File: src/rtl/gpu_cmd_queue.sv
// Command front end: buffers host words in a circular FIFO and assembles
// header + NUM_VERTS vertex words into one wide command for the rasteriser.
module gpu_cmd_queue #(
  parameter int unsigned DATA_W    = 32,
  parameter int unsigned DEPTH     = 16,
  parameter int unsigned COORD_W   = 16,
  parameter int unsigned TEX_W     = 8,
  parameter int unsigned NUM_VERTS = 3
) (
  input  logic                           clk,
  input  logic                           reset,
  input  logic                           fifo_write,
  input  logic [DATA_W-1:0]              fifo_write_data,
  output logic                           fifo_full,
  output logic [$clog2(DEPTH):0]         fifo_count,
  output logic                           cmd_valid,
  input  logic                           cmd_ready,
  output logic [3:0]                     cmd_op,
  output logic [TEX_W-1:0]               cmd_tex,
  output logic [NUM_VERTS*COORD_W-1:0]   cmd_x,
  output logic [NUM_VERTS*COORD_W-1:0]   cmd_y,
  output logic                           overflow,
  output logic                           err_opcode,
  output logic                           busy
);

  localparam int unsigned AW = $clog2(DEPTH);
  localparam int unsigned CW = AW + 1;
  localparam int unsigned IW = 3;

  typedef enum logic [1:0] {IDLE, VERT, OUT} state_t;

  state_t            state;
  logic [DATA_W-1:0] mem [DEPTH];
  logic [AW-1:0]     wr_ptr;
  logic [AW-1:0]     rd_ptr;
  logic [CW-1:0]     count;
  logic [IW-1:0]     idx;

  logic              push_c;
  logic              pop_c;
  logic [DATA_W-1:0] head_c;
  logic [3:0]        head_op_c;
  logic [CW-1:0]     count_nxt_c;

  // Full is the registered flag, so a push is judged before any same-cycle pop.
  always_comb begin
    head_c      = mem[rd_ptr];
    head_op_c   = head_c[DATA_W-1 -: 4];
    push_c      = fifo_write && !fifo_full;
    pop_c       = (count != '0) && (state != OUT);
    count_nxt_c = count;
    if (push_c && !pop_c) begin
      count_nxt_c = count + CW'(1);
    end else if (!push_c && pop_c) begin
      count_nxt_c = count - CW'(1);
    end
  end

  always_ff @(posedge clk) begin
    if (push_c) begin
      mem[wr_ptr] <= fifo_write_data;
    end
  end

  always_ff @(posedge clk) begin
    if (!reset) begin
      state      <= IDLE;
      wr_ptr     <= '0;
      rd_ptr     <= '0;
      count      <= '0;
      idx        <= '0;
      fifo_full  <= 1'b0;
      overflow   <= 1'b0;
      err_opcode <= 1'b0;
      cmd_valid  <= 1'b0;
      cmd_op     <= '0;
      cmd_tex    <= '0;
      cmd_x      <= '0;
      cmd_y      <= '0;
    end else begin
      overflow   <= fifo_write && fifo_full;
      err_opcode <= 1'b0;
      count      <= count_nxt_c;
      fifo_full  <= (count_nxt_c == CW'(DEPTH));
      if (push_c) begin
        wr_ptr <= wr_ptr + AW'(1);
      end
      if (pop_c) begin
        rd_ptr <= rd_ptr + AW'(1);
      end

      case (state)
        IDLE: begin
          if (pop_c) begin
            if (head_op_c <= 4'd1) begin
              cmd_op  <= head_op_c;
              cmd_tex <= head_c[TEX_W-1:0];
              idx     <= '0;
              state   <= VERT;
            end else if (head_op_c == 4'd2) begin
              cmd_op    <= 4'd2;
              cmd_tex   <= '0;
              cmd_x     <= '0;
              cmd_y     <= '0;
              cmd_valid <= 1'b1;
              state     <= OUT;
            end else begin
              err_opcode <= 1'b1;
            end
          end
        end
        VERT: begin
          if (pop_c) begin
            cmd_x[idx*COORD_W +: COORD_W] <= head_c[2*COORD_W-1:COORD_W];
            cmd_y[idx*COORD_W +: COORD_W] <= head_c[COORD_W-1:0];
            idx <= idx + IW'(1);
            if (idx == IW'(NUM_VERTS - 1)) begin
              cmd_valid <= 1'b1;
              state     <= OUT;
            end
          end
        end
        OUT: begin
          if (cmd_ready) begin
            cmd_valid <= 1'b0;
            state     <= IDLE;
          end
        end
        default: state <= IDLE;
      endcase
    end
  end

  assign fifo_count = count;
  assign busy       = (count != '0) || (state != IDLE);

endmodule

File: config.mk
export PLATFORM = asap7
export DESIGN_NAME = gpu_cmd_queue
export DESIGN_NICKNAME = d
export VERILOG_FILES = /design/src/rtl/gpu_cmd_queue.sv
export SDC_FILE = /design/constraint.sdc
export NUM_CORES = 1
export LEC_CHECK = 0
export ABC_AREA = 1
export BUFFER_PORTS_ARGS = -buffer_cell BUFx4_ASAP7_75t_R
export CORE_MARGIN = 1.5
export CORE_UTILIZATION = 43
export CORNER = TC
export CTS_BUF_LIST = BUFx8_ASAP7_75t_R
export DETAILED_ROUTE_END_ITERATION = 16
export HOLD_SLACK_MARGIN = 10.0
export PLACE_DENSITY = 0.61
export SLEW_MARGIN = 20
export SYNTH_ARGS = -nofsm -noshare
export SYNTH_HDL_FRONTEND = slang
export SYNTH_SLANG_ARGS = --single-unit
File: constraint.sdc
# times in ps, capacitances in fF
create_clock -name clk -period 480 [get_ports clk]
set_input_delay 96 -clock clk [delete_from_list [all_inputs] [get_ports clk]]
set_output_delay 96 -clock clk [all_outputs]
set_load 0.5 [all_outputs]
File: asap7_excerpts/config.mk
# Some lines of asap7/config.mk
# A value set with ?= is a default, which the design's own settings replace.
export DONT_USE_CELLS          = *x1p*_ASAP7* *xp*_ASAP7*
export DONT_USE_CELLS          += SDF* ICG*
export IO_PLACER_H             ?= M4
export IO_PLACER_V             ?= M5
export PLACE_DENSITY ?= 0.60
export MIN_ROUTING_LAYER       ?= M2
export MIN_CLK_ROUTING_LAYER   ?= M4
export MAX_ROUTING_LAYER       ?= M7
File: asap7_excerpts/tech.lef
# Some lines of asap7/lef/asap7_tech_1x_201209.lef
LAYER M1
  TYPE ROUTING ;
  DIRECTION VERTICAL ;
  PITCH 0.036 ;
  WIDTH 0.018 ;
END M1
LAYER M2
  TYPE ROUTING ;
  DIRECTION HORIZONTAL ;
  WIDTH 0.018 ;
  PITCH 0.045 0.036 ;
END M2
LAYER M3
  TYPE ROUTING ;
  DIRECTION VERTICAL ;
  PITCH 0.036 ;
  WIDTH 0.018 ;
END M3
LAYER M4
  TYPE ROUTING ;
  DIRECTION HORIZONTAL ;
  PITCH 0.048 ;
  WIDTH 0.024 ;
END M4
LAYER M5
  TYPE ROUTING ;
  DIRECTION VERTICAL ;
  PITCH 0.048 ;
  WIDTH 0.024 ;
END M5
LAYER M6
  TYPE ROUTING ;
  DIRECTION HORIZONTAL ;
  PITCH 0.064 ;
  WIDTH 0.032 ;
END M6
LAYER M7
  TYPE ROUTING ;
  DIRECTION VERTICAL ;
  PITCH 0.064 ;
  WIDTH 0.032 ;
  TYPE ROUTING ;
  DIRECTION VERTICAL ;
END M7
# Some lines of asap7/lef/asap7sc7p5t_28_R_1x_220121a.lef
SITE asap7sc7p5t
  CLASS CORE ;
  SIZE 0.054 BY 0.270 ;
END asap7sc7p5t
File: asap7_excerpts/setRC.tcl
# Some lines of asap7/setRC.tcl
# Resistance in kohm and capacitance in fF, per um of wire. Final timing uses extracted values instead.
set_layer_rc -layer M2 -resistance 4.62311E-02 -capacitance 1.84542E-01
set_layer_rc -layer M3 -resistance 3.63251E-02 -capacitance 1.53955E-01
set_layer_rc -layer M4 -resistance 2.03083E-02 -capacitance 1.89434E-01
set_layer_rc -layer M5 -resistance 1.93005E-02 -capacitance 1.71593E-01
set_layer_rc -layer M6 -resistance 1.18619E-02 -capacitance 1.76146E-01
set_layer_rc -layer M7 -resistance 1.25311E-02 -capacitance 1.47030E-01
set_wire_rc -signal -resistance 3.23151E-02 -capacitance 1.73323E-01
set_wire_rc -clock -resistance 5.13971E-02 -capacitance 1.44549E-01
File: asap7_excerpts/cells.lib
/* An excerpt, not the whole library; the values are those that the flow read. It holds, for a
   selection of cell families, the type with the most instances after synthesis of the first run.
   Some cells of the worst setup path after synthesis of the first run are included. Some of that
   path's arcs have their delay table, in full. Units and nominal conditions, the same in each file,
   are given once. Other cells, attributes and tables are omitted. */
/* asap7/lib/NLDM/asap7sc7p5t_AO_RVT_TT_nldm_211120.lib.gz */
library (asap7sc7p5t_AO_RVT_TT_nldm_211120) {
  delay_model : table_lookup;
  capacitive_load_unit (1,ff);
  leakage_power_unit : "1pW";
  time_unit : "1ps";
  voltage_unit : "1V";
  input_threshold_pct_fall : 50;
  input_threshold_pct_rise : 50;
  nom_temperature : 25;
  nom_voltage : 0.7;
  output_threshold_pct_fall : 50;
  output_threshold_pct_rise : 50;
  slew_lower_threshold_pct_fall : 10;
  slew_lower_threshold_pct_rise : 10;
  slew_upper_threshold_pct_fall : 90;
  slew_upper_threshold_pct_rise : 90;
  operating_conditions (PVT_0P7V_25C) {
    process : 1;
    temperature : 25;
    voltage : 0.7;
  }
  cell (AO21x1_ASAP7_75t_R) {
    area : 0.08748;
    leakage_power () {
      value : 121.333;
    }
    pin (Y) {
      direction : output;
      function : "(A1 * A2) + (B)";
      max_capacitance : 46.08;
    }
    pin (A1) {
      direction : input;
      capacitance : 0.556025;
      rise_capacitance : 0.556025;
      fall_capacitance : 0.547479;
    }
    pin (A2) {
      direction : input;
      capacitance : 0.57002;
      rise_capacitance : 0.57002;
      fall_capacitance : 0.56961;
    }
    pin (B) {
      direction : input;
      capacitance : 0.570737;
      rise_capacitance : 0.56451;
      fall_capacitance : 0.570737;
    }
  }
}
/* asap7/lib/NLDM/asap7sc7p5t_INVBUF_RVT_TT_nldm_220122.lib.gz */
library (asap7sc7p5t_INVBUF_RVT_TT_nldm_211120) {
  lu_table_template (delay_template_7x7_x1) {
    variable_1 : input_net_transition;
    variable_2 : total_output_net_capacitance;
  }
  cell (BUFx2_ASAP7_75t_R) {
    area : 0.0729;
    leakage_power () {
      value : 136.426;
    }
    pin (Y) {
      direction : output;
      function : "A";
      max_capacitance : 92.16;
    }
    pin (A) {
      direction : input;
      capacitance : 0.534279;
      rise_capacitance : 0.534279;
      fall_capacitance : 0.53423;
    }
  }
  cell (BUFx4f_ASAP7_75t_R) {
    area : 0.11664;
    pin (Y) {
      direction : output;
      function : "A";
      max_capacitance : 184.32;
      timing () {
        related_pin : "A";
        timing_sense : positive_unate;
        timing_type : combinational;
        cell_rise (delay_template_7x7_x1) {
          index_1 ("5, 10, 20, 40, 80, 160, 320");
          index_2 ("2.88, 5.76, 11.52, 23.04, 46.08, 92.16, 184.32");
          values ( \
            "16.4517, 19.7201, 25.7617, 37.3911, 60.3865, 106.334, 197.976", \
            "18.1406, 21.4667, 27.5154, 39.1462, 62.1463, 108.011, 199.651", \
            "21.4466, 24.7324, 30.7449, 42.3014, 65.3089, 111.178, 202.82", \
            "26.5543, 29.9432, 36.0322, 47.7255, 70.6173, 116.476, 208.111", \
            "33.5694, 37.0291, 43.1207, 54.7874, 77.8229, 123.516, 215.26", \
            "42.7992, 46.5613, 52.7835, 64.3543, 87.3616, 133.341, 225.055", \
            "54.4709, 58.7479, 65.3142, 77.0035, 99.8476, 146.332, 237.401" \
          );
        }
      }
    }
    pin (A) {
      direction : input;
      capacitance : 1.00419;
      rise_capacitance : 1.00419;
      fall_capacitance : 1.00375;
    }
  }
  cell (INVx1_ASAP7_75t_R) {
    area : 0.04374;
    leakage_power () {
      value : 51.1588;
    }
    pin (Y) {
      direction : output;
      function : "!A";
      max_capacitance : 46.08;
    }
    pin (A) {
      direction : input;
      capacitance : 0.619928;
      rise_capacitance : 0.619928;
      fall_capacitance : 0.619647;
    }
  }
}
/* asap7/lib/NLDM/asap7sc7p5t_SEQ_RVT_TT_nldm_220123.lib */
library (asap7sc7p5t_SEQ_RVT_TT_nldm_220123) {
  cell (DFFHQNx1_ASAP7_75t_R) {
    area : 0.2916;
    leakage_power () {
      value : 229.737;
    }
    pin (QN) {
      direction : output;
      function : "IQN";
      max_capacitance : 46.08;
    }
    pin (CLK) {
      direction : input;
      capacitance : 0.474736;
      rise_capacitance : 0.474467;
      fall_capacitance : 0.474736;
    }
    pin (D) {
      direction : input;
      capacitance : 0.558822;
      rise_capacitance : 0.558822;
      fall_capacitance : 0.555706;
    }
    ff (IQN,IQNN) {
      clocked_on : "CLK";
      next_state : "!D";
    }
  }
}
/* asap7/lib/NLDM/asap7sc7p5t_SIMPLE_RVT_TT_nldm_211120.lib.gz */
library (asap7sc7p5t_SIMPLE_RVT_TT_nldm_211120) {
  lu_table_template (delay_template_7x7_x1) {
    variable_1 : input_net_transition;
    variable_2 : total_output_net_capacitance;
  }
  cell (NAND2x1_ASAP7_75t_R) {
    area : 0.08748;
    pin (Y) {
      direction : output;
      function : "(!A) + (!B)";
      max_capacitance : 46.08;
      timing () {
        related_pin : "B";
        timing_sense : negative_unate;
        timing_type : combinational;
        cell_fall (delay_template_7x7_x1) {
          index_1 ("5, 10, 20, 40, 80, 160, 320");
          index_2 ("0.72, 1.44, 2.88, 5.76, 11.52, 23.04, 46.08");
          values ( \
            "6.5223, 8.65977, 12.8212, 21.0656, 37.5115, 70.413, 136.198", \
            "8.14373, 10.2745, 14.4145, 22.6994, 39.1016, 72.107, 137.834", \
            "10.2158, 13.1088, 17.7457, 25.9856, 42.3784, 75.3163, 141.036", \
            "12.9037, 16.8992, 23.1671, 32.7547, 49.335, 82.1571, 147.899", \
            "15.9811, 21.3879, 30.0204, 43.0511, 62.8081, 95.4389, 161.352", \
            "19.2702, 26.6206, 38.4652, 56.308, 82.4591, 122.475, 188.335", \
            "21.6028, 31.7518, 47.6553, 72.2157, 108.6, 161.703, 241.635" \
          );
        }
      }
    }
    pin (A) {
      direction : input;
      capacitance : 0.990183;
      rise_capacitance : 0.990183;
      fall_capacitance : 0.953971;
    }
    pin (B) {
      direction : input;
      capacitance : 0.990331;
      rise_capacitance : 0.988843;
      fall_capacitance : 0.990331;
    }
  }
  cell (NOR2x1_ASAP7_75t_R) {
    area : 0.08748;
    leakage_power () {
      value : 82.0628;
    }
    pin (Y) {
      direction : output;
      function : "(!A * !B)";
      max_capacitance : 46.08;
      timing () {
        related_pin : "A";
        timing_sense : negative_unate;
        timing_type : combinational;
        cell_rise (delay_template_7x7_x1) {
          index_1 ("5, 10, 20, 40, 80, 160, 320");
          index_2 ("0.72, 1.44, 2.88, 5.76, 11.52, 23.04, 46.08");
          values ( \
            "9.49606, 12.3667, 18.0219, 29.2492, 51.6506, 96.4158, 185.878", \
            "11.0345, 13.9278, 19.6124, 30.8605, 53.2708, 98.0424, 187.542", \
            "13.4771, 16.6966, 22.4117, 33.688, 56.1423, 100.93, 190.424", \
            "16.7342, 20.6124, 27.3509, 39.1046, 61.6119, 106.296, 196.011", \
            "20.8504, 25.9927, 34.468, 48.3573, 72.3288, 116.989, 206.751", \
            "25.2769, 32.434, 43.7216, 61.7229, 90.5384, 138.6, 228.136", \
            "29.8446, 39.6717, 55.2448, 79.5158, 115.908, 174.668, 271.132" \
          );
        }
      }
    }
    pin (A) {
      direction : input;
      capacitance : 1.00136;
      rise_capacitance : 0.963743;
      fall_capacitance : 1.00136;
    }
    pin (B) {
      direction : input;
      capacitance : 1.01718;
      rise_capacitance : 1.01718;
      fall_capacitance : 1.01471;
    }
  }
}
### The excerpt's cells in the synthesized netlist of the first run

Cells by type
* AO21x1: count 1043, area 91.242 µm²
* DFFHQNx1: count 644, area 187.790 µm²
* NOR2x1: count 546, area 47.764 µm²
* BUFx2: count 281, area 20.485 µm²
* INVx1: count 153, area 6.692 µm²
* NAND2x1: count 102, area 8.923 µm²
* BUFx4f: count 2, area 0.233 µm²
* other types (21): count 617, area 74.606 µm²
* total: count 3388, area 437.735 µm²

### Cell delays on the worst setup path before layout of the first run

OpenSTA, ideal clock, no wires.

* path type: reg-to-reg
* clock arrival at the launching flip-flop: 0.0 ps

Arc by arc
* DFFHQNx1: timing arc CLK to QN, edge in and out rise to rise, input slew 0.0 ps, load 1.82 fF, cell delay 52.1 ps, arrival at the output 52.1 ps
* BUFx6f: timing arc A to Y, edge in and out rise to rise, input slew 28.1 ps, load 10.84 fF, cell delay 27.9 ps, arrival at the output 80.1 ps
* BUFx3: timing arc A to Y, edge in and out rise to rise, input slew 20.5 ps, load 9.06 fF, cell delay 31.6 ps, arrival at the output 111.6 ps
* AOI21x1: timing arc B to Y, edge in and out rise to fall, input slew 30.6 ps, load 0.96 fF, cell delay 13.6 ps, arrival at the output 125.2 ps
* AOI21x1: timing arc A2 to Y, edge in and out fall to rise, input slew 16.6 ps, load 1.25 fF, cell delay 15.5 ps, arrival at the output 140.7 ps
* OAI21x1: timing arc B to Y, edge in and out rise to fall, input slew 25.2 ps, load 2.16 fF, cell delay 18.5 ps, arrival at the output 159.2 ps
* NAND2x1: timing arc A to Y, edge in and out fall to rise, input slew 22.0 ps, load 2.04 fF, cell delay 21.9 ps, arrival at the output 181.1 ps
* NAND2x2: timing arc B to Y, edge in and out rise to fall, input slew 26.7 ps, load 3.42 fF, cell delay 15.5 ps, arrival at the output 196.6 ps
* NOR2x1: timing arc A to Y, edge in and out fall to rise, input slew 18.3 ps, load 0.99 fF, cell delay 14.2 ps, arrival at the output 210.8 ps
* NAND2x1: timing arc B to Y, edge in and out rise to fall, input slew 17.9 ps, load 2.10 fF, cell delay 14.6 ps, arrival at the output 225.4 ps
* AOI21x1: timing arc A2 to Y, edge in and out fall to rise, input slew 18.3 ps, load 1.00 fF, cell delay 14.9 ps, arrival at the output 240.3 ps
* BUFx4f: timing arc A to Y, edge in and out rise to rise, input slew 19.1 ps, load 6.12 fF, cell delay 24.8 ps, arrival at the output 265.1 ps
* BUFx12f: timing arc A to Y, edge in and out rise to rise, input slew 17.6 ps, load 16.08 fF, cell delay 23.8 ps, arrival at the output 288.9 ps
* BUFx12f: timing arc A to Y, edge in and out rise to rise, input slew 17.7 ps, load 12.92 fF, cell delay 22.6 ps, arrival at the output 311.5 ps
* NAND3x1: timing arc A to Y, edge in and out rise to fall, input slew 15.2 ps, load 0.96 fF, cell delay 10.4 ps, arrival at the output 321.9 ps
* AOI21x1: timing arc A2 to Y, edge in and out fall to rise, input slew 18.2 ps, load 0.56 fF, cell delay 12.9 ps, arrival at the output 334.8 ps

* arrival time: 334.8 ps
* required time: 458.5 ps
* setup slack: 123.7 ps

==> impl_results.md, run 1 <==
- DR DRC count: 0
- DR WL M3: 4780 microns
- Vias in the first global route: 26351
- Routed wire length: 10400 microns
- Slew margin rel.: 38.9%
- Clock Pin Slew Worst Setup and Hold Paths: 15 ps
- RSZ-0062 raised after global routing: no
- Fin crit share: 98.2%
- CP Max Fanout: 70
- Commonest cells after routing, fill and taps aside: AO21x1 (1043), DFFHQNx1 (640), NOR2x1 (546)
- Yosys reg bits: 644
- LEAKAGE: 0.433 uW
- Insertion delay to the later sink of the worst-skew pair: 93 ps
- Total grt overflow: 0
- Die Area: 0.00122 sq mm
- # port buffers: 151
- Post-synth top flop: DFFHQNx1
- Final nets: 3437
- WL M2: 4340 microns
- Max Cap Violations: 0
- Fraction of final layout cells with drive strength greater than 1: 12.1%
- Initial core utilization: 43.5%
- ANT nets after route: 0
- Clk sink count: 644
- Die X: 34.9 microns
- Library cells used by synthesis: 28
- Max Slew Vio Count: 0
- CTS tree: done
- M4 wire len: 1090 microns
- Place WS: 30.2 ps
- Yosys Warn Count: 1
- DP HPWL: 6430 microns
- CTS buffer count: 79
- Pwr Density: 11600 mW/mm^2
- Largest net degree at the start of global routing: 81
- Worst Setup End Kind: register
- Number of levels in the clock H-tree: 3
- Final GP Congestion: 0.548
- Clock Path Buffers: 3
- Most common library cell in the layout ignoring fill and taps: AO21x1
- Max VDD drop: 5.65 mV
- Mapped Cells: 3388
- Register Area: 188 sq um
- Via count: 29371
- Setup crit start kind: register
- Seq/Total Area, Yosys: 42.9%
- Setup TNS: 0 ps
- Final WS setup: 8.76 ps
- Worst endpoint data arrival time: 542 ps
- Mapped cell area: 438 sq um
- Die height: 34.9 microns
- Final hold violation count: 0
- Min cycle time layout: 471 ps
- Hold WC Path Type: in2reg
- Clock tree root driver cell: BUFx8
- Worst Max-Slew Pin Slew: 196 ps
- Initial DRC count: 692
- Area of the multi-input gates: 219 sq um
- Setup violations, final: 0
- # IOs: 154
- Status: complete, no violations
- Critical Path RT: 550 ps
- Ys async rst share: 0%
- Core ar.: 0.00101 sq mm
- Setup Skew: 6.15 ps
- Cell Rows: 117
- F_max: 2.12 GHz
- Synth Area per Inst: 0.129 sq um
- Vias/cell: 7.85
- DRT Pass-1 Iters: 4
- P&R area growth vs syn: 6.63%
- First-pass GRT wire length: 15600 microns
- # fillers: 4851
- Total track usage: 10.0%
- Hold Crit Start: fifo_write
- Critical path type: reg2reg
- WL/cell: 2.78 microns
- Final Power: 5410 uW
- Ant diodes: 0
-- worst paths after layout --
check / endpoint / slack [ps] / cells after the start
worst max-delay path: cmd_y[23] / 9 / 10
worst min-delay path: overflow / 30 / 2
worst max register to register: cmd_y[23] / 9 / 10
worst min register to register: cmd_valid / 57 / 1
-- registers in the layout, summed over array words and instances (netlist names), named ones only --
register and cells:
mem 512, idx 3, state 2, cmd_x 48, wr_ptr 4, cmd_tex 8
rd_ptr 4, overflow 1, fifo_full 1, cmd_op 2, err_opcode 1, cmd_valid 1
fifo_count 5, cmd_y 48
-- stage by stage --
stage                     hold slack [ps]  area, sq um  instances  util, %
final                                30.2          467       3743     46.4
after global routing                 22.9          467       3743     46.4
after CTS                            22.5          466       3742     46.3
after detailed placement             56.1          448       3612     44.6
after global placement               55.9          448       3612     44.6
after floorplan                      51.4          438       3389        -
-- what timing repair did --
| item | 4_1_cts | 5_1_grt |
|---|---|---|
| resized for setup | 0 | 5 |
| hold buffers | 0 | 0 |
| setup endpoints to repair | 0 | 40 |
| endpoints found under the hold margin | 0 | 0 |
| setup buffers | 0 | 1 |
-- metal layers --
metal | global-route usage (%) | share of wire [%]
M7 | 0 | 0
M6 | 0 | 0.17
M5 | 1.63 | 1.7
M4 | 3.26 | 10
M3 | 19.4 | 46
M2 | 24.7 | 42
-- kinds of logic after synthesis --
group           synth area share, %
other cells                 0.00999
compound gates                 31.6
simple gates                   18.2
flops                          42.9
buf+inv                        7.10
xor+xnor                      0.220
-- cell usage after synthesis, types with 3 or more instances --
cell type     n  area (sq um)
AND2x2       23          2.01
AND3x1       30          2.62
AO21x1     1043          91.2
AOI21x1     238          27.8
AOI22x1       3         0.437
BUFx12f       4          1.05
BUFx2       281          20.5
BUFx3        13          1.14
BUFx6f        8          1.17
DFFHQNx1    644           188
INVx1       153          6.69
NAND2x1     102          8.92
NAND2x2       4         0.583
NAND3x1      98          15.7
NOR2x1      546          47.8
OA21x2       29          2.96
OAI21x1     135          15.7
OR3x1        14          1.22
XOR2x2        6         0.962
-- critical path, cell delays in order, from the launching register on --
cell      delay (ps)
DFFHQNx3          82
BUFx12f           35
BUFx6f            56
AO21x1            43
AO21x1            24
NAND2x1           13
OA21x2            23
NAND2x1           23
NAND2x1           32
NAND3x1           16
AOI21x1           15
-- power by group --
group | internal [uW] | leakage [uW] | switching [uW] | total, uW
Sequential | 1890 | 0.141 | 128 | 2020
Combinational | 848 | 0.269 | 1310 | 2160
Clock | 662 | 0.0233 | 566 | 1230
Total | 3400 | 0.433 | 2000 | 5410
-- final cells by class --
cell class	instances	area share, %
clock inverter	38	0.397
clock buffer	92	3.45
sequential	644	40.3
inverter	154	1.48
tap	293	1.83
tie	2	0.0187
multi-input combinational	2279	46.9
timing repair buffer	241	5.66
Power figures use the tool's default switching activity.
==> run 2, diff against run 1 <==
--- a/config.mk
+++ b/config.mk
@@ -5,7 +5,6 @@
 export SDC_FILE = /design/constraint.sdc
 export NUM_CORES = 1
 export LEC_CHECK = 0
-export ABC_AREA = 1
 export BUFFER_PORTS_ARGS = -buffer_cell BUFx4_ASAP7_75t_R
 export CORE_MARGIN = 1.5
 export CORE_UTILIZATION = 43
==> run 2 against run 1 <==
  * Cell area fell by 1.3%
  * Sequential cell count unchanged
  * Critical path depth is 1 lower
  * Setup slack improved by 16 ps
  * First-iteration DRC count is 29% higher
  * Die area decreased by 0.94%
  * Non-clock buffer count is 23 lower
  * Critical path type unchanged
  * Largest cell class unchanged
  * Highest routed layer is now M5
==> impl_results.md, run 2 <==
- Die X: 34.7 microns (was 34.9 microns)
- Final nets: 3508 (was 3437)
- GR Util M4: 2.65% (was 3.26%)
- RSZ-0062 raised after global routing: no (unchanged)
- Clock Pin Slew Worst Setup and Hold Paths: 16 ps (was 15 ps)
- Die height: 34.7 microns (was 34.9 microns)
- Ant diodes: 0 (unchanged)
- Final GP Congestion: 0.544 (was 0.548)
- Max Cap Violations: 0 (unchanged)
- Setup violations, final: 0 (unchanged)
- Worst endpoint data arrival time: 534 ps (was 542 ps)
- GR Util M2: 24.9% (was 24.7%)
- Clock Path Buffers: 3 (unchanged)
- Commonest cells after routing, fill and taps aside: AO21x1 (705), DFFHQNx1 (641), NOR2x1 (521) (was AO21x1 (1043), DFFHQNx1 (640), NOR2x1 (546))
- Largest net degree at the start of global routing: 92 (was 81)
- Post-CTS sizing: 0 (unchanged)
- CTS tree: done (unchanged)
- Max Slew Vio Count: 0 (unchanged)
- # fillers: 5192 (was 4851)
- Via count: 29609 (was 29371)
- Fin crit share: 94.9% (was 98.2%)
- Total grt overflow: 0 (unchanged)
- Routed wire length: 9960 microns (was 10400 microns)
- Hold WC Path Type: in2reg (unchanged)
- Setup Buffers After CTS: 0 (unchanged)
- ANT nets after route: 0 (unchanged)
- Largest regs: mem: 512 flops, cmd_x: 48 flops, cmd_y: 48 flops (unchanged)
- Largest family of logic cells by synthesized area: compound AO/OA/AOI/OAI gates (unchanged)
- CTS buffer count: 79 (unchanged)
- Adder and majority gate portion of the synthesized area: 0% (unchanged)
- Number of levels in the clock H-tree: 3 (unchanged)
- Vias/cell: 7.75 (was 7.85)
- LEAKAGE: 0.433 uW (about the same)
- Post-CTS Hold Buffers: 0 (unchanged)
- Die Area: 0.00121 sq mm (was 0.00122 sq mm)
- XOR/XNOR Fraction of Synth Area: 0.222% (was 0.220%)
- Hold Worst Slack: 35.3 ps (was 30.2 ps)
- Cell Rows: 117 (unchanged)
- Min cycle time layout: 456 ps (was 471 ps)
- Mapped cell area: 433 sq um (was 438 sq um)
- Largest register FFs: 512 (unchanged)
- Setup TNS: 0 ps (unchanged)
- Fin area: 461 sq um (was 467 sq um)
- Register with the most flip-flops: mem (unchanged)
- WL/cell: 2.61 microns (was 2.78 microns)
- Seq/Total Area, Yosys: 43.3% (was 42.9%)
- Compound-gate portion of the synthesized area: 26.2% (was 31.6%)
- Synth Area per Inst: 0.124 sq um (was 0.129 sq um)
- Critical Path RT: 558 ps (was 550 ps)
- CP Max Fanout: 88 (was 70)
- # IOs: 154 (unchanged)
- Yosys reg bits: 644 (unchanged)
- Initial DRC count: 895 (was 692)
- Insertion delay to the later sink of the worst-skew pair: 94 ps (was 93 ps)
- Worst Setup End Kind: register (unchanged)
- Post-synth top flop: DFFHQNx1 (unchanged)
- DP HPWL: 5640 microns (was 6430 microns)
- Top Usage Layer GRT: M2 (unchanged)
- DRT Pass-1 Iters: 4 (unchanged)
- Core ar.: 0.00100 sq mm (was 0.00101 sq mm)
- Critical path type: reg2reg (unchanged)
- Total track usage: 9.62% (was 10.0%)
- # port buffers: 151 (unchanged)
- Post-DP Area: 442 sq um (was 448 sq um)
- Final hold violation count: 0 (unchanged)
- Fraction of final layout cells with drive strength greater than 1: 19.3% (was 12.1%)
- Slew margin rel.: 37.8% (was 38.9%)
- P&R area growth vs syn: 6.32% (was 6.63%)
- Max VDD drop: 4.28 mV (was 5.65 mV)
- Library cells used by synthesis: 34 (was 28)
- Clock tree root driver cell: BUFx8 (unchanged)
- Area contributors post-synth: DFFHQNx1 (43%), AO21x1 (14%), NOR2x1 (11%) (was DFFHQNx1 (43%), AO21x1 (21%), NOR2x1 (11%))
- Top-count cell post-synth: AO21x1 (unchanged)
- GRT M3 Usage: 17.9% (was 19.4%)
- F_max: 2.20 GHz (was 2.12 GHz)
- Pwr Density: 11800 mW/mm^2 (was 11600 mW/mm^2)
- Leading area contributor after synthesis: DFFHQNx1 (unchanged)
- Reg2Reg Setup Slack: 24 ps (was 9 ps)
- Yosys Warn Count: 1 (unchanged)
- DR DRC count: 0 (unchanged)
- Post-synth top cells: AO21x1 (705), DFFHQNx1 (644), NOR2x1 (521), INVx1 (359), BUFx2 (304) (was AO21x1 (1043), DFFHQNx1 (644), NOR2x1 (546), BUFx2 (281), AOI21x1 (238))
- Worst Max-Slew Pin Slew: 199 ps (was 196 ps)
- Ys async rst share: 0% (unchanged)
- First-pass GRT wire length: 14700 microns (was 15600 microns)
- Vias in the first global route: 25090 (was 26351)
- Initial core utilization: 43.3% (was 43.5%)
- Clk sink count: 644 (unchanged)
- Status: complete, no violations (unchanged)
- Setup Skew: 7.66 ps (was 6.15 ps)
- Final core occ: 46.0% (was 46.4%)
- Yosys top cell area share: 43.3% (was 42.9%)
- Post-synthesis simple-gate area fraction: 21.1% (was 18.2%)
- Setup crit start kind: register (unchanged)
- Mapped Cells: 3491 (was 3388)
- Most common library cell in the layout ignoring fill and taps: AO21x1 (unchanged)
==> run 2: cell count changes after synthesis, moves of 25 or more <==
cell	before	now
NAND2x1	102	239
OR2x2	2	33
INVx1	153	359
OAI21x1	135	32
AOI21x1	238	4
AO221x1	0	96
OA211x2	0	230
AND3x1	30	125
NAND3x1	98	1
OR3x1	14	67
NOR2x1	546	521
AO21x1	1043	705
==> run 2: worst max-delay path: stages, from the launching register on <==
cell,delay [ps]
DFFHQNx3,75
BUFx6f,38
BUFx6f,52
NAND2x1,32
OA211x2,30
OR3x1,17
AND3x1,26
AO21x1,42
AO221x1,39
AND3x1,26
==> run 2: worst paths after layout <==
path	depth (start not counted)	from	to
hold reg to reg	1	cmd_valid	cmd_valid
hold / removal	2	fifo_write	overflow
setup / recovery	9	register	cmd_x[32]
setup reg to reg	9	register	cmd_x[32]
==> run 2: cell type report <==
type	count	area, sq um	share of cell area (%)
clock inverters	40	1.94	0.421
clock buffers	96	16.8	3.65
inverters	360	15.8	3.43
tie cells	2	0.0875	0.0190
repair buffers	218	23.9	5.19
multi-input cells	2167	206	44.6
well taps	293	8.54	1.85
flip-flops and latches	644	188	40.8
==> run 2: cells by family after synthesis <==
group,Yosys count
compound gates,1125
xor+xnor,6
simple gates,1036
flops,644
other cells,1
buf+inv,679
==> run 2: routing by layer <==
metal  vias to the layer above  routed length, microns
M1                       11637                       -
M2                       16374                    4360
M3                        1434                    4430
M4                         164                     977
M5                           0                     184
M6                           0                       0
M7                           -                       0
==> run 2: through the flow <==
step           instances  total power (uW)  setup WS (ps)
6_report            3820              5420           24.5
5_1_grt             3820              5600           15.4
4_1_cts             3820              5430           49.1
3_5_place_dp        3684              4190           56.0
3_3_place_gp        3684              4190           59.1
2_1_floorplan       3492              3920            118
==> run 2: where the power goes <==
| group | internal [uW] | switching, uW | total [uW] | leakage, uW |
|---|---|---|---|---|
| Sequential | 1940 | 140 | 2080 | 0.141 |
| Combinational | 1000 | 1070 | 2080 | 0.268 |
| Clock | 690 | 572 | 1260 | 0.0243 |
==> run 3, diff against run 2 <==
--- a/config.mk
+++ b/config.mk
@@ -13,6 +13,7 @@
 export DETAILED_ROUTE_END_ITERATION = 16
 export HOLD_SLACK_MARGIN = 10.0
 export PLACE_DENSITY = 0.61
+export REMOVE_ABC_BUFFERS = 1
 export SLEW_MARGIN = 20
 export SYNTH_ARGS = -nofsm -noshare
 export SYNTH_HDL_FRONTEND = slang
==> run 3 against run 2 <==
  * The flow now finishes with violations (negative setup slack)
  * Combinational power about the same
  * Clock-buffer cell count increased by 6
  * Sequential power about the same
  * Critical path depth decreased by 1
  * Global-route usage increased by 0.30 points
  * Maximum frequency decreased by 7.3%
  * Routed wire length increased by 2.7%
  * Die area unchanged
  * Sequential cell count unchanged
  * Highest routed layer unchanged
==> impl_results.md, run 3 (same netlist as run 2, synthesis figures left out) <==
- Violated checks: negative setup slack
- Max Slew Vio Count: 0 (unchanged)
- Total track usage: 9.93% (was 9.62%)
- Dpl cells: 3687 (was 3684)
- Setup crit start kind: register (unchanged)
- Setup Skew: 5.58 ps (was 7.66 ps)
- Logic gate share of total power: 38.3% (about the same)
- CP Max Fanout: 90 (was 88)
- Worst endpoint data arrival time: 576 ps (was 534 ps)
- LEAKAGE: 0.435 uW (was 0.433 uW)
- Cell Rows: 117 (unchanged)
- Final core occ: 46.2% (was 46.0%)
- Fin cells: 3830 (was 3820)
- Die Area: 0.00121 sq mm (unchanged)
- Most common library cell in the layout ignoring fill and taps: AO21x1 (unchanged)
- Reg-to-reg endpoint: cmd_x[26] (was cmd_x[32])
- Fin area: 462 sq um (was 461 sq um)
- Clock Path Buffers: 3 (unchanged)
- # port buffers: 151 (unchanged)
- Worst Max-Slew Pin Slew: 272 ps (was 199 ps)
- Final nets: 3512 (was 3508)
- R2R depth: 8 (was 9)
- F_max: 2.04 GHz (was 2.20 GHz)
- Fraction of final layout cells with drive strength greater than 1: 19.5% (was 19.3%)
- Final WS setup: -11.2 ps (was 24.5 ps)
- Slew margin rel.: 15.0% (was 37.8%)
- Hold WC Path Type: in2reg (unchanged)
- Total grt overflow: 0 (unchanged)
- Max VDD drop: 6.73 mV (was 4.28 mV)
- CTS tree: done (unchanged)
- Insertion delay to the later sink of the worst-skew pair: 93 ps (was 94 ps)
- Routed wire length: 10200 microns (was 9960 microns)
- Pwr Density: 11900 mW/mm^2 (was 11800 mW/mm^2)
- Initial DRC count: 774 (was 895)
- Critical path type: reg2reg (unchanged)
- ANT nets after route: 0 (unchanged)
- Vias in the first global route: 25715 (was 25090)
- Critical Path RT: 565 ps (was 558 ps)
- Register with the most flip-flops: mem (unchanged)
- Final hold violation count: 0 (unchanged)
- Setup Buffers After CTS: 0 (unchanged)
- Largest register FFs: 512 (unchanged)
- DRT Pass-1 Iters: 4 (unchanged)
- WL/cell: 2.67 microns (was 2.61 microns)
- Vias/cell: 7.86 (was 7.75)
- Hold Path Depth: 3 (was 2)
- Ant diodes: 0 (unchanged)
- Min cycle time layout: 491 ps (was 456 ps)
- Hold Crit Start: cmd_ready (was fifo_write)
- Via count: 30120 (was 29609)
- P&R area growth vs syn: 6.71% (was 6.32%)
- Hold path endpoint: state[1] (was overflow)
- Post-CTS sizing: 0 (unchanged)
- Fin crit share: 102% (was 94.9%)
- DP HPWL: 5830 microns (was 5640 microns)
- Worst Setup End Kind: register (unchanged)
- RSZ-0062 raised after global routing: no (unchanged)
- DR DRC count: 0 (unchanged)
- Clock Pin Slew Worst Setup and Hold Paths: 15 ps (was 16 ps)
- Die height: 34.7 microns (unchanged)
- Final GP Congestion: 0.542 (was 0.544)
- Post-DP Area: 442 sq um (about the same)
- Setup violations, final: 6 (was 0)
- Clock power frac: 23.9% (was 23.3%)
- Largest net degree at the start of global routing: 91 (was 92)
- Post-CTS Hold Buffers: 0 (unchanged)
- Commonest cells after routing, fill and taps aside: AO21x1 (705), DFFHQNx1 (641), NOR2x1 (521) (unchanged)
- Clock tree root driver cell: BUFx8 (unchanged)
- Sw Ratio: 32.8% (was 33.0%)
- Max Cap Violations: 0 (unchanged)
- Largest regs: mem: 512 flops, cmd_x: 48 flops, cmd_y: 48 flops (unchanged)
- First-pass GRT wire length: 15100 microns (was 14700 microns)
- Clk sink count: 644 (unchanged)
- Core ar.: 0.00100 sq mm (unchanged)
- CTS buffer count: 80 (was 79)
- Initial core utilization: 43.3% (unchanged)
- P_int: 3690 uW (was 3630 uW)
- Reg power frac: 37.9% (was 38.4%)
- Net Sw Power: 1800 uW (was 1780 uW)
- Die X: 34.7 microns (unchanged)
- Hold Worst Slack: 39.9 ps (was 35.3 ps)
- Status: finished, violations left (was complete, no violations)
- Reg2Reg Setup Slack: -11 ps (was 24 ps)
- Number of levels in the clock H-tree: 3 (unchanged)
- # IOs: 154 (unchanged)
[run 3: cell count changes in the layout (fill, tap and decap cells not counted), sizes merged]
| cell | before | now |
|---|---|---|
| INV | 400 | 401 |
| BUF | 314 | 323 |
[run 3: power by group through the flow]
stage | clock network [uW] | registers, uW | logic (uW)
CTS | 1320 | 2080 | 2090
global route | 1380 | 2090 | 2200
finish | 1310 | 2080 | 2100
floorplan | 0 | 2220 | 1550
detailed placement | 0 | 2130 | 2090
global placement | 0 | 2130 | 2080
[run 3: worst max-delay path by stage]
stage                        start   endpoint  slack [ps]
after floorplan           register  cmd_valid       -1452
after global placement    register  cmd_y[33]          50
after detailed placement  register  cmd_y[33]          49
after CTS                 register  cmd_y[33]          43
after global routing      register  cmd_x[26]           2
final                     register  cmd_x[26]         -11
[run 3: worst max-delay path: stages (launching register included)]
cell	delay, ps
DFFHQNx3	75
BUFx10	41
BUFx10	45
OA211x2	79
OR3x1	30
OA211x2	35
AO21x1	36
AO221x1	35
AND3x1	17
[run 3: through the flow]
stage / power [uW] / setup TNS (ps) / worst slack, ps
after floorplan: 3760 / -161247 / -1452
after global placement: 4210 / 0 / 50.0
after detailed placement: 4220 / 0 / 48.9
after CTS: 5500 / 0 / 43.3
after global routing: 5660 / 0 / 1.89
final: 5490 / -36.9 / -11.2
[run 3: routing by layer]
metal	track usage, %	part of all wire, %	wire length, microns
M7	0	0	0
M6	0	0	0
M5	2.03	2.9	297
M4	2.31	8.7	885
M3	19.1	46	4690
M2	25.0	43	4360
[run 3: cell type report]
cell class | count | area, sq um
Tap cell | 293 | 8.54
Sequential cell | 644 | 188
Tie cell | 2 | 0.0875
Clock inverter | 41 | 1.95
Multi-Input combinational cell | 2167 | 206
Clock buffer | 102 | 17.8
Fill cell | 5167 | 539
Inverter | 360 | 15.8
Timing Repair Buffer | 221 | 24.5
